==> config.mk <==
export PLATFORM = ihp-sg13g2
export DESIGN_NAME = amplitude_ramp_ctrl
export DESIGN_NICKNAME = d
export VERILOG_FILES = /design/src/rtl/amplitude_ramp_ctrl.sv
export SDC_FILE = /design/constraint.sdc
export NUM_CORES = 1
export LEC_CHECK = 0
export BUFFER_PORTS_ARGS = -buffer_cell sg13g2_buf_4
export CELL_PAD_IN_SITES_DETAIL_PLACEMENT = 0
export CELL_PAD_IN_SITES_GLOBAL_PLACEMENT = 2
export CORE_MARGIN = 20
export CORE_UTILIZATION = 32
export CTS_CLUSTER_DIAMETER = 60
export CTS_CLUSTER_SIZE = 8
export DETAILED_ROUTE_END_ITERATION = 7
export PLACE_DENSITY = 0.75
export SETUP_SLACK_MARGIN = 0.3
export SLEW_MARGIN = 20
export SYNTH_ARGS = -nofsm -noshare
export SYNTH_HDL_FRONTEND = slang
export SYNTH_SLANG_ARGS = --single-unit
==> constraint.sdc <==
create_clock -name Clk -period 1.36 [get_ports Clk]
set_clock_uncertainty 0.05 [all_clocks]
set_input_delay 0.204 -clock Clk [delete_from_list [all_inputs] [get_ports Clk]]
set_output_delay 0.204 -clock Clk [all_outputs]
set_load 0.02 [all_outputs]
==> src/rtl/amplitude_ramp_ctrl.sv <==
// Keycode-driven volume level controller with a slew-limited amplitude output.
// Define AMP_MUTE_EN to enable the mute-toggle key (8'h10).
module amplitude_ramp_ctrl #(
  parameter int unsigned      AMP_W     = 16,
  parameter int unsigned      MAX_LEVEL = 8,
  parameter logic [AMP_W-1:0] RAMP_STEP = AMP_W'(16'h0800),
  parameter int unsigned      RAMP_DIV  = 4
) (
  input  logic             Clk,
  input  logic             Reset_n,
  input  logic [7:0]       keycode,
  output logic [AMP_W-1:0] amplitude,
  output logic [3:0]       level,
  output logic             muted,
  output logic             ramping
);

  localparam int unsigned CNT_W = (RAMP_DIV > 1) ? $clog2(RAMP_DIV) : 1;
  localparam int unsigned NUM_W = AMP_W + 5;
  localparam int unsigned LVL_N = 16;

  localparam logic [CNT_W-1:0] CNT_LAST = CNT_W'(RAMP_DIV - 1);
  localparam logic [3:0]       LVL_MAX  = 4'(MAX_LEVEL);

  localparam logic [7:0] KEY_NONE   = 8'h00;
  localparam logic [7:0] KEY_ZERO   = 8'h35;
  localparam logic [7:0] KEY_DIG_LO = 8'h1E;
  localparam logic [7:0] KEY_DIG_HI = 8'h25;
  localparam logic [7:0] KEY_DIG_BS = 8'h1D;
  localparam logic [7:0] KEY_UP     = 8'h2E;
  localparam logic [7:0] KEY_DN     = 8'h2D;
`ifdef AMP_MUTE_EN
  localparam logic [7:0] KEY_MUTE   = 8'h10;
`endif

  // Level-to-amplitude target; the top level saturates to full scale.
  function automatic logic [AMP_W-1:0] tgt_f(input int unsigned lvl);
    logic [NUM_W-1:0] num;
    if (lvl >= MAX_LEVEL) begin
      return '1;
    end
    num = NUM_W'(lvl) << AMP_W;
    return AMP_W'(num / NUM_W'(MAX_LEVEL));
  endfunction

  logic [AMP_W-1:0] w_tgt_tbl [LVL_N];

  for (genvar g = 0; g < LVL_N; g++) begin : g_tgt
    assign w_tgt_tbl[g] = tgt_f(g);
  end

  logic [AMP_W-1:0] r_amp;
  logic [3:0]       r_level;
  logic [7:0]       r_prev_key;
  logic [CNT_W-1:0] r_tick;

  logic             w_accept;
  logic             w_lvl_cmd;
  logic             w_cmd;
  logic             w_step;
  logic [3:0]       w_digit;
  logic [3:0]       w_level_nxt;
  logic             w_muted;
  logic [AMP_W-1:0] w_eff_tgt;
  logic [AMP_W:0]   w_sum;
  logic [AMP_W-1:0] w_gap;
  logic [AMP_W-1:0] w_amp_nxt;

  // A key acts once per press: new non-zero code versus last cycle.
  assign w_accept = (keycode != KEY_NONE) && (keycode != r_prev_key);
  assign w_digit  = 4'(keycode - KEY_DIG_BS);

  always_comb begin
    w_level_nxt = r_level;
    w_lvl_cmd   = 1'b0;
    if (w_accept) begin
      if (keycode == KEY_ZERO) begin
        w_level_nxt = '0;
        w_lvl_cmd   = 1'b1;
      end else if ((keycode >= KEY_DIG_LO) && (keycode <= KEY_DIG_HI)) begin
        w_level_nxt = (w_digit > LVL_MAX) ? LVL_MAX : w_digit;
        w_lvl_cmd   = 1'b1;
      end else if (keycode == KEY_UP) begin
        w_level_nxt = (r_level >= LVL_MAX) ? LVL_MAX : r_level + 4'd1;
        w_lvl_cmd   = 1'b1;
      end else if (keycode == KEY_DN) begin
        w_level_nxt = (r_level == 4'd0) ? 4'd0 : r_level - 4'd1;
        w_lvl_cmd   = 1'b1;
      end
    end
  end

`ifdef AMP_MUTE_EN
  logic r_muted;
  logic w_mute_cmd;
  logic w_muted_nxt;

  // Mute toggles on its own key; any level key also unmutes.
  always_comb begin
    w_mute_cmd  = w_accept && (keycode == KEY_MUTE);
    w_muted_nxt = r_muted;
    if (w_mute_cmd) begin
      w_muted_nxt = ~r_muted;
    end else if (w_lvl_cmd) begin
      w_muted_nxt = 1'b0;
    end
  end

  always_ff @(posedge Clk) begin
    if (!Reset_n) begin
      r_muted <= 1'b0;
    end else begin
      r_muted <= w_muted_nxt;
    end
  end

  assign w_muted = r_muted;
  assign w_cmd   = w_lvl_cmd | w_mute_cmd;
`else
  assign w_muted = 1'b0;
  assign w_cmd   = w_lvl_cmd;
`endif

  assign w_eff_tgt = w_muted ? '0 : w_tgt_tbl[r_level];
  assign w_step    = (r_tick == CNT_LAST);

  // One slew step toward target; the widened sum and the gap test clamp without wrap.
  always_comb begin
    w_sum     = {1'b0, r_amp} + {1'b0, RAMP_STEP};
    w_gap     = r_amp - w_eff_tgt;
    w_amp_nxt = r_amp;
    if (r_amp < w_eff_tgt) begin
      w_amp_nxt = (w_sum > {1'b0, w_eff_tgt}) ? w_eff_tgt : w_sum[AMP_W-1:0];
    end else if (r_amp > w_eff_tgt) begin
      w_amp_nxt = (w_gap <= RAMP_STEP) ? w_eff_tgt : r_amp - RAMP_STEP;
    end
  end

  // A command restarts the tick phase, so its first step lands RAMP_DIV cycles later.
  always_ff @(posedge Clk) begin
    if (!Reset_n) begin
      r_amp      <= '1;
      r_level    <= LVL_MAX;
      r_prev_key <= KEY_NONE;
      r_tick     <= '0;
    end else begin
      r_prev_key <= keycode;
      r_level    <= w_level_nxt;
      if (w_cmd) begin
        r_tick <= '0;
      end else if (w_step) begin
        r_tick <= '0;
        r_amp  <= w_amp_nxt;
      end else begin
        r_tick <= r_tick + CNT_W'(1);
      end
    end
  end

  assign amplitude = r_amp;
  assign level     = r_level;
  assign muted     = w_muted;
  assign ramping   = (r_amp != w_eff_tgt);

endmodule

==> flow_summary_export.csv, run 1 <==
group,metric,value,unit
sta,slew_violations,0,
finish,layout_commonest_cell,"buf_1",
finish,syn_to_final_growth,42.25,%
synthesis,avgSynthCellArea,12.64,µm²
detailed_routing,detail_route.iter0.violations,127,
sta,fmax,692.9,MHz
place,io_buffers,30,
synthesis,synth_xor_area_frac,0.08326,
run_status,status,"finished with violations",
clocking,clkTransAtPathRegs,50,ps
grt,grt_pass1_wl,14520,µm
detailed_routing,vias_per_cell,5.518,
synthesis,synth_ff_type,"dfrbpq_1",
floorplan,num_tap_cells,0,
synthesis,syn_inst,276,
synthesis,synth_top_area_cell,"dfrbpq_1",
power,swShare,0.2199,
detailed_routing,drc,0,
clocking,clkLatencyLatePin,190,ps
floorplan,start_util,0.3407,
synthesis,ys_types,32,
place,dpl.hpwl,7484,µm
clocking,cts_hold_buf,0,
grt,grt_pass1_vias,2278,
power,power.net_switching,304.3,µW
power,p_int,1079,µW
sta,drv_fanout,0,
sta,worst_slew_pin_slew,241.7,ps
sta,period_needed,1443,ps
clocking,cts_buffer_depth,2,
detailed_routing,antenna_left,0,
place,placedCellCount,389,
floorplan,io_pins,32,
detailed_routing,num_vias,2290,
hold_path,min_path_type,"in2reg",
floorplan,dieArea,20850,µm²
power,p_leak,0.3426,µW
worst_setup_path,reg2regPathDepth,8,
clocking,cts_tree,"done",
clocking,cts_root_buf,"buf_4",
worst_setup_path,cp-start-kind,"register",
finish,finalNonFillerCells,415,
clocking,numCtsBuffers,5,
power,powerDensity,279.0,nW/µm²
power,peakVddDrop,5609,µV
synthesis,synth.top_cell.area_share,0.2810,
sta,post-route-period-util,1.061,
power,power_frac_seq,0.579,
synthesis,yosys.area_share.simple,0.3127,
synthesis,synth_area_leaders,"dfrbpq_1 28%, o21ai_1 7.8%, xor2_1 5.0%",
detailed_routing,wl_per_cell,22.27,µm
grt,grt_max_degree,9,
grt,grt_overflow,0,
floorplan,rows,26,
detailed_routing,drt_pass1_iterations,4,
sta,worst_slack,-83.22,ps
synthesis,yosysWarningCount,1,
power,pwr-share-comb,0.194,
worst_setup_path,cp_max_fo,7,
finish,fin_nets,424,
synthesis,synthMuxAreaShare,0.01041,
synthesis,synth_comb_area_leader,"simple AND/OR/NAND/NOR gates",
synthesis,ys_seq_elements,20,
floorplan,die_h,144.4,µm
finish,final_cell_area,4961,µm²
synthesis,synth_compound_area_frac,0.2179,
grt,grtUsageTotal,0.06002,
worst_setup_path,cp.arrival,1470,ps
sta,rsz0062_at_grt,"true",
finish,n_antenna_cell,0,
finish,layout_common_cells,"91 x buf_1, 40 x buf_4, 30 x o21ai_1, 20 x tiehi, 17 x buf_2",
worst_setup_path,crit_type,"reg2reg",
finish,drive_gt1_frac,0.2361,
floorplan,core_area,10240,µm²
grt,antenna_found_initial,0,
worst_setup_path,cp.required,1380,ps
clocking,cts_sinks,20,
finish,fill_cells,705,
worst_setup_path,cp-end-kind,"register",
place,placed_cell_area,4545,µm²
sta,finalSetupViolCount,5,
sta,max_slew_margin,0.9036,
place,place_congestion,0.4825,
floorplan,die_w,144.4,µm
hold_path,min_path_cells,2,
power,clockPowerShare,0.226,
synthesis,syn_area,3487,µm²
flow_run,maxCapViolations,0,
sta,finalHoldViolCount,0,
clocking,cts_max_level,2,
run_status,violations,"setup timing",
detailed_routing,wirelength,9243,µm
synthesis,synth_seq_area_share,0.2810,
## path summary, 6_finish.rpt
kind / startpoint / endpoint / slack [ps]
max: level[3]$_SDFFE_PN1P_ / amplitude[14]$_SDFFE_PN1P_ / -80
min reg2reg: r_tick[0]$_SDFF_PP0_ / r_tick[0]$_SDFF_PP0_ / 240
max reg2reg: level[3]$_SDFFE_PN1P_ / amplitude[14]$_SDFFE_PN1P_ / -80
min: keycode[6] / r_prev_key[6]$_SDFF_PN0_ / 110
## cells by family (layout without fill, tap and decap cells)
group	after synthesis	after routing
flops	20	20
compound gates	73	73
mux	2	2
other cells	2	21
xor+xnor	20	20
buf+inv	38	158
simple gates	121	121
## cell usage after synthesis, types with 5 or more instances
cell and instances:
nor2_1 21, inv_1 7, nor3_1 12, buf_1 22, o21ai_1 30, xor2_1 12
a21oi_1 14, nand4_1 7, or2_1 7, nand3_1 6, a221oi_1 8, and2_1 17
nand2b_1 9, xnor2_1 8, nand2_1 23, nand3b_1 5, a22oi_1 12, a21o_1 9
dfrbpq_1 20
## sequential cells by signal (all words and copies together) (netlist names)
signal / count
r_tick: 2
level: 4
r_prev_key: 8
amplitude: 6
## worst max-delay path: stages, from the launching register on
cell and delay (ps):
dfrbpq_2 230, nor2_2 100, xnor2_1 130, mux2_1 190
o21ai_1 140, a22oi_1 110, buf_8 110, a221oi_1 130
a21o_1 130
## layer usage
metal   vias up  global-route usage  routed length (µm)
Metal1     1225                   -                   -
Metal2     1011              0.1609                5164
Metal3       54             0.08689                3714
Metal4        0            0.001754                 364
Metal5        -                   0                   0
## per-stage QoR
step	setup WS (ps)	utilization	hold WS [ps]	TNS (ps)	total power, µW
floorplan	-109.5	-	204.6	-231.6	952.7
global placement	-101.6	0.4440	216.0	-666.1	1054
detailed placement	-143.7	0.4440	224.2	-919.4	1056
CTS	-93.69	0.4697	110.7	-315.4	1386
global route	-184.4	0.4846	106.3	-936.6	1448
finish	-83.22	0.4846	114.8	-314.5	1384
## repair_timing
action                                  4_1_cts  5_1_grt
setup buffers                                12        6
endpoints found under the setup margin       25       24
pin swaps                                    18       13
resized for setup                            25       25
gates cloned                                  0        0
## power by group through the flow
| stage | sequential, µW | clock [µW] | combinational (µW) |
|---|---|---|---|
| 2_1_floorplan | 810 | 0 | 142 |
| 3_3_place_gp | 809 | 0 | 245 |
| 3_5_place_dp | 810 | 0 | 246 |
| 4_1_cts | 801 | 326 | 258 |
| 5_1_grt | 802 | 351 | 295 |
| 6_report | 802 | 313 | 269 |
## final cells by class
class	count	area (µm²)	share of cell area
Clock buffer	8	94.35	0.01902
Inverter	7	38.10	0.007681
Multi-Input combinational cell	216	2310	0.4656
Sequential cell	20	994.3	0.2004
Timing Repair Buffer	143	1372	0.2765
Tie cell	21	152.4	0.03072
Power figures use the tool's default switching activity.
==> run 2, diff against run 1 <==
==> constraint.sdc (replaced) <==
create_clock -name Clk -period 1.36 [get_ports Clk]
set_clock_uncertainty 0.05 [all_clocks]
set_input_delay 0.068 -clock Clk [delete_from_list [all_inputs] [get_ports Clk]]
set_output_delay 0.068 -clock Clk [all_outputs]
set_load 0.02 [all_outputs]
==> flow_summary_export.csv, run 2 (synthesis results as in run 1) <==
group,metric,value,unit
sta,rsz0062_at_grt,"true",
clocking,cts_buffer_depth,2,
place,place_congestion,0.4834,
finish,fill_cells,659,
sta,post-route-period-util,1.106,
detailed_routing,wirelength,9348,µm
finish,multiInputGateArea,2264,µm²
finish,n_antenna_cell,0,
sta,finalSetupViolCount,5,
clocking,cts_sinks,20,
detailed_routing,drc,0,
clocking,cts_root_buf,"buf_4",
power,power.net_switching,308.7,µW
hold_path,min_path_type,"in2reg",
place,placed_cell_area,4431,µm²
sta,worst_slew_pin_slew,192.4,ps
detailed_routing,antenna_left,0,
finish,fin_nets,416,
detailed_routing,vias_per_cell,5.601,
floorplan,rows,26,
flow_run,maxCapViolations,0,
grt,grtUsageTotal,0.06144,
run_status,violations,"setup timing",
worst_setup_path,cp_max_fo,7,
floorplan,die_w,144.4,µm
detailed_routing,drt_pass1_iterations,4,
worst_setup_path,reg2regPathDepth,10,
sta,max_slew_margin,0.9233,
power,powerDensity,283.5,nW/µm²
place,dpl.hpwl,7460,µm
worst_setup_path,crit_type,"reg2reg",
sta,drv_fanout,0,
place,post-place-ws,-153.8,ps
run_status,status,"finished with violations",
floorplan,start_util,0.3407,
clocking,numCtsBuffers,5,
worst_setup_path,cp.arrival,1540,ps
finish,top_register,"r_prev_key",
finish,drive_gt1_frac,0.2020,
grt,grt_pass1_wl,14710,µm
finish,seqCellArea,990.7,µm²
sta,slew_violations,0,
floorplan,core_area,10240,µm²
grt,antenna_found_initial,0,
sta,finalHoldWorstSlack,14.77,ps
grt,grt_pass1_vias,2319,
floorplan,io_pins,32,
finish,syn_to_final_growth,40.11,%
power,peakVddDrop,6503,µV
power,clockPowerShare,0.225,
detailed_routing,detail_route.iter0.violations,126,
sta,fmax,664.6,MHz
clocking,clkTransAtPathRegs,50,ps
hold_path,hold_end,"amplitude[11]$_SDFFE_PN1P_",
floorplan,dieArea,20850,µm²
power,power_frac_seq,0.578,
floorplan,num_tap_cells,0,
detailed_routing,wl_per_cell,23.02,µm
place,io_buffers,30,
hold_path,min-delay-start,"Reset_n",
grt,grt_overflow,0,
worst_setup_path,cp-start-kind,"register",
worst_setup_path,r2r-end,"amplitude[13]$_SDFFE_PN1P_",
clocking,cts_max_level,2,
finish,layout_common_cells,"75 x buf_1, 37 x buf_4, 30 x o21ai_1, 20 x tiehi, 20 x buf_2",
grt,grt_max_degree,9,
sta,tns,-419.7,ps
worst_setup_path,r2r_slack,-140,ps
floorplan,die_h,144.4,µm
power,p_int,1076,µW
power,pwr-share-comb,0.197,
worst_setup_path,cp-end-kind,"register",
detailed_routing,num_vias,2274,
finish,final_cell_area,4886,µm²
power,swShare,0.2228,
worst_setup_path,cp.required,1390,ps
sta,worst_slack,-144.7,ps
clocking,clkLatencyLatePin,200,ps
worst_setup_path,r2r-start,"level[0]$_SDFFE_PN0P_",
clocking,cts_tree,"done",
hold_path,min_path_cells,2,
finish,utilization,0.4773,
finish,layout_commonest_cell,"buf_1",
finish,largest_reg_flops,8,
sta,period_needed,1505,ps
power,p_leak,0.3548,µW
sta,finalHoldViolCount,0,
[run 2: worst max-delay path by stage]
stage                                    start                    endpoint  slack [ps]  depth (start not counted)
global route        amplitude[13]$_SDFFE_PN1P_  amplitude[14]$_SDFFE_PN1P_        -230                         10
finish                   level[0]$_SDFFE_PN0P_  amplitude[13]$_SDFFE_PN1P_        -140                         10
detailed placement  amplitude[13]$_SDFFE_PN1P_  amplitude[13]$_SDFFE_PN1P_        -150                          9
global placement         level[1]$_SDFFE_PN0P_  amplitude[14]$_SDFFE_PN1P_        -160                          8
floorplan                level[3]$_SDFFE_PN1P_  amplitude[14]$_SDFFE_PN1P_        -110                          8
CTS                 amplitude[13]$_SDFFE_PN1P_  amplitude[13]$_SDFFE_PN1P_        -110                         10
[run 2: per-layer routing]
| layer | vias up | wire length (µm) | global-route usage |
|---|---|---|---|
| Metal1 | 1211 | - | - |
| Metal3 | 63 | 3634 | 0.08755 |
| Metal2 | 996 | 5378 | 0.1653 |
| Metal5 | - | 14 | 0 |
| Metal4 | 4 | 321 | 0.003069 |
[run 2: area by class of cell]
class | count | area share
clock buffers | 7 | 0.01782
repair buffers | 135 | 0.2770
multi-input cells | 216 | 0.4634
flip-flops and latches | 20 | 0.2027
tie cells | 21 | 0.03119
inverters | 7 | 0.007798
[run 2: power groups by stage]
stage	Combinational, µW	Clock (µW)	Sequential [µW]
6_report	273	312	800
5_1_grt	299	350	801
4_1_cts	264	327	800
3_5_place_dp	241	0	810
3_3_place_gp	241	0	809
2_1_floorplan	139	0	811
[run 2: worst max-delay path, cell delays in order, from the launching register on]
cell	delay (ps)
dfrbpq_2	230
nand3b_1	110
a21o_1	160
mux2_1	120
o21ai_1	140
buf_1	110
buf_1	70
buf_1	70
a22oi_1	80
a221oi_1	160
o21ai_1	70
[run 2: metrics by stage]
stage / total power, µW / std cells
after floorplan: 949.8 / 295
after global placement: 1050 / 373
after detailed placement: 1051 / 373
after CTS: 1391 / 403
after global routing: 1450 / 406
final: 1385 / 406
[run 2: what timing repair did]
item	in CTS	in global routing
pin swaps	7	13
resized for setup	12	15
hold buffers	8	0
hold endpoints to repair	8	0
setup endpoints to repair	21	21
setup buffers	15	3
==> run 3, diff against run 2 <==
Settings changed: CORE_UTILIZATION 32 to 36, PLACE_DENSITY 0.75 to 0.8.
Clock period 1.36 ns to 1.59 ns, I/O delays scaled along.
==> flow_summary_export.csv, run 3 (synthesis results as in run 1) <==
group,metric,value,unit
place,post-place-ws,67.95,ps
place,dpl.hpwl,6666,µm
clocking,cts_buffer_depth,2,
sta,slew_violations,0,
finish,multiInputGateArea,2279,µm²
grt,grt_pass1_vias,2179,
place,place_congestion,0.5133,
worst_setup_path,reg2regPathDepth,12,
power,power.net_switching,255.1,µW
floorplan,dieArea,19160,µm²
detailed_routing,drc,0,
sta,period_needed,1494,ps
finish,seqCellArea,992.5,µm²
power,clockPowerShare,0.227,
grt,grt_max_degree,9,
detailed_routing,drt_pass1_iterations,4,
grt,antenna_found_initial,0,
grt,grtUsageTotal,0.06448,
power,powerDensity,250.9,nW/µm²
sta,drv_fanout,0,
worst_setup_path,r2r-start,"amplitude[12]$_SDFFE_PN1P_",
finish,top_register,"r_prev_key",
finish,utilization,0.5061,
detailed_routing,wl_per_cell,24.99,µm
worst_setup_path,cp-start-kind,"register",
worst_setup_path,r2r-end,"amplitude[12]$_SDFFE_PN1P_",
power,power,1175,µW
finish,n_antenna_cell,0,
detailed_routing,detail_route.iter0.violations,136,
clocking,cts_sinks,20,
worst_setup_path,cp.required,1610,ps
grt,grt_pass1_wl,14080,µm
clocking,cts_max_level,2,
floorplan,num_tap_cells,0,
clocking,cts_root_buf,"buf_4",
flow_run,maxCapViolations,0,
detailed_routing,vias_per_cell,6.095,
worst_setup_path,r2r_slack,100,ps
worst_setup_path,cp-startpoint,"amplitude[12]$_SDFFE_PN1P_",
clocking,clkTransAtPathRegs,40,ps
finish,finalNonFillerCells,367,
finish,syn_to_final_growth,34.29,%
sta,post-route-period-util,0.9395,
power,pwr-share-comb,0.189,
run_status,status,"complete, no violations",
power,swShare,0.2171,
detailed_routing,wirelength,9171,µm
sta,finalSetupViolCount,0,
sta,rsz0062_at_grt,"true",
power,power_frac_seq,0.584,
worst_setup_path,crit_path_end,"amplitude[12]$_SDFFE_PN1P_",
clocking,numCtsBuffers,5,
floorplan,die_w,138.4,µm
worst_setup_path,cp-end-kind,"register",
sta,worst_slack,96.27,ps
floorplan,core_area,9253,µm²
floorplan,start_util,0.3769,
clocking,cts_tree,"done",
power,p_int,919.4,µW
finish,drive_gt1_frac,0.2643,
floorplan,die_h,138.4,µm
finish,largest_reg_flops,8,
detailed_routing,antenna_left,0,
hold_path,min_path_type,"in2reg",
finish,layout_commonest_cell,"buf_4",
sta,max_slew_margin,0.9057,
worst_setup_path,cp_max_fo,4,
sta,finalHoldViolCount,0,
grt,grt_overflow,0,
finish,fin_nets,376,
place,io_buffers,30,
worst_setup_path,crit_type,"reg2reg",
sta,tns,0,ps
finish,layout_common_cells,"39 x buf_4, 37 x buf_1, 30 x o21ai_1, 20 x tiehi, 18 x nand2_1",
detailed_routing,num_vias,2237,
place,placedCellCount,329,
worst_setup_path,cp.arrival,1510,ps
floorplan,io_pins,32,
power,peakVddDrop,3174,µV
sta,worst_slew_pin_slew,236.5,ps
power,p_leak,0.3101,µW
sta,fmax,669.5,MHz
finish,fill_cells,566,
clocking,clkLatencyLatePin,200,ps
floorplan,rows,25,
## run 3: changes by cell type in the layout (fill, tap and decap cells not counted), moves of 3 or more
cell	delta
dlygate4sd3_1	-5
nor2_2	+3
nor2_1	-3
buf_2	-4
buf_8	+6
buf_1	-38
## run 3: worst min-delay path by stage
| stage | end | from | cells past startpoint |
|---|---|---|---|
| 2_1_floorplan | r_prev_key[4]$_SDFF_PN0_ | keycode[4] | 1 |
| 3_3_place_gp | r_prev_key[7]$_SDFF_PN0_ | keycode[7] | 2 |
| 3_5_place_dp | r_prev_key[6]$_SDFF_PN0_ | keycode[6] | 2 |
| 4_1_cts | r_prev_key[1]$_SDFF_PN0_ | keycode[1] | 2 |
| 5_1_grt | r_prev_key[1]$_SDFF_PN0_ | keycode[1] | 2 |
| 6_report | r_prev_key[1]$_SDFF_PN0_ | keycode[1] | 2 |
## run 3: metal layers
metal | track usage | wire [µm] | vias up
Metal4 | 0 | 444 | 0
Metal1 | - | - | 1131
Metal5 | 0 | 0 | -
Metal3 | 0.1080 | 4272 | 94
Metal2 | 0.1556 | 4454 | 1012
## run 3: cell type report
| cell class | count | share of cell area |
|---|---|---|
| Timing Repair Buffer | 95 | 0.2398 |
| Sequential cell | 20 | 0.2119 |
| Inverter | 7 | 0.008911 |
| Tie cell | 21 | 0.03255 |
| Multi-Input combinational cell | 216 | 0.4866 |
| Clock buffer | 8 | 0.02015 |
## run 3: repair_timing
| item | in CTS | in global routing |
|---|---|---|
| gates resized for setup | 34 | 28 |
| pin swaps | 16 | 23 |
| setup endpoints to repair | 9 | 13 |
| setup buffers | 23 | 4 |
| cloned | 0 | 0 |
| hold buffers | 3 | 0 |
| endpoints found under the hold margin | 3 | 0 |
## run 3: critical path, stage by stage, from the launching register on
cell and delay, ps:
dfrbpq_2 210, and3_2 170, buf_1 80, buf_1 70, buf_1 80, buf_1 80, buf_1 80, nand2b_1 80
a221oi_1 190, o21ai_1 90, nand2b_1 50, a22oi_1 60, o21ai_1 80
## run 3: power groups by stage
stage | clock network (µW) | logic [µW] | registers [µW]
2_1_floorplan | 0 | 116 | 693
3_3_place_gp | 0 | 182 | 692
3_5_place_dp | 0 | 181 | 692
4_1_cts | 273 | 202 | 685
5_1_grt | 294 | 243 | 687
6_report | 266 | 223 | 686
## run 3: metrics by stage
step	hold WS [ps]	area (µm²)
finish	4.622	4683
global route	0.6151	4683
CTS	0.9376	4489
detailed placement	192.6	4066
global placement	191.6	4066
floorplan	116.0	3643
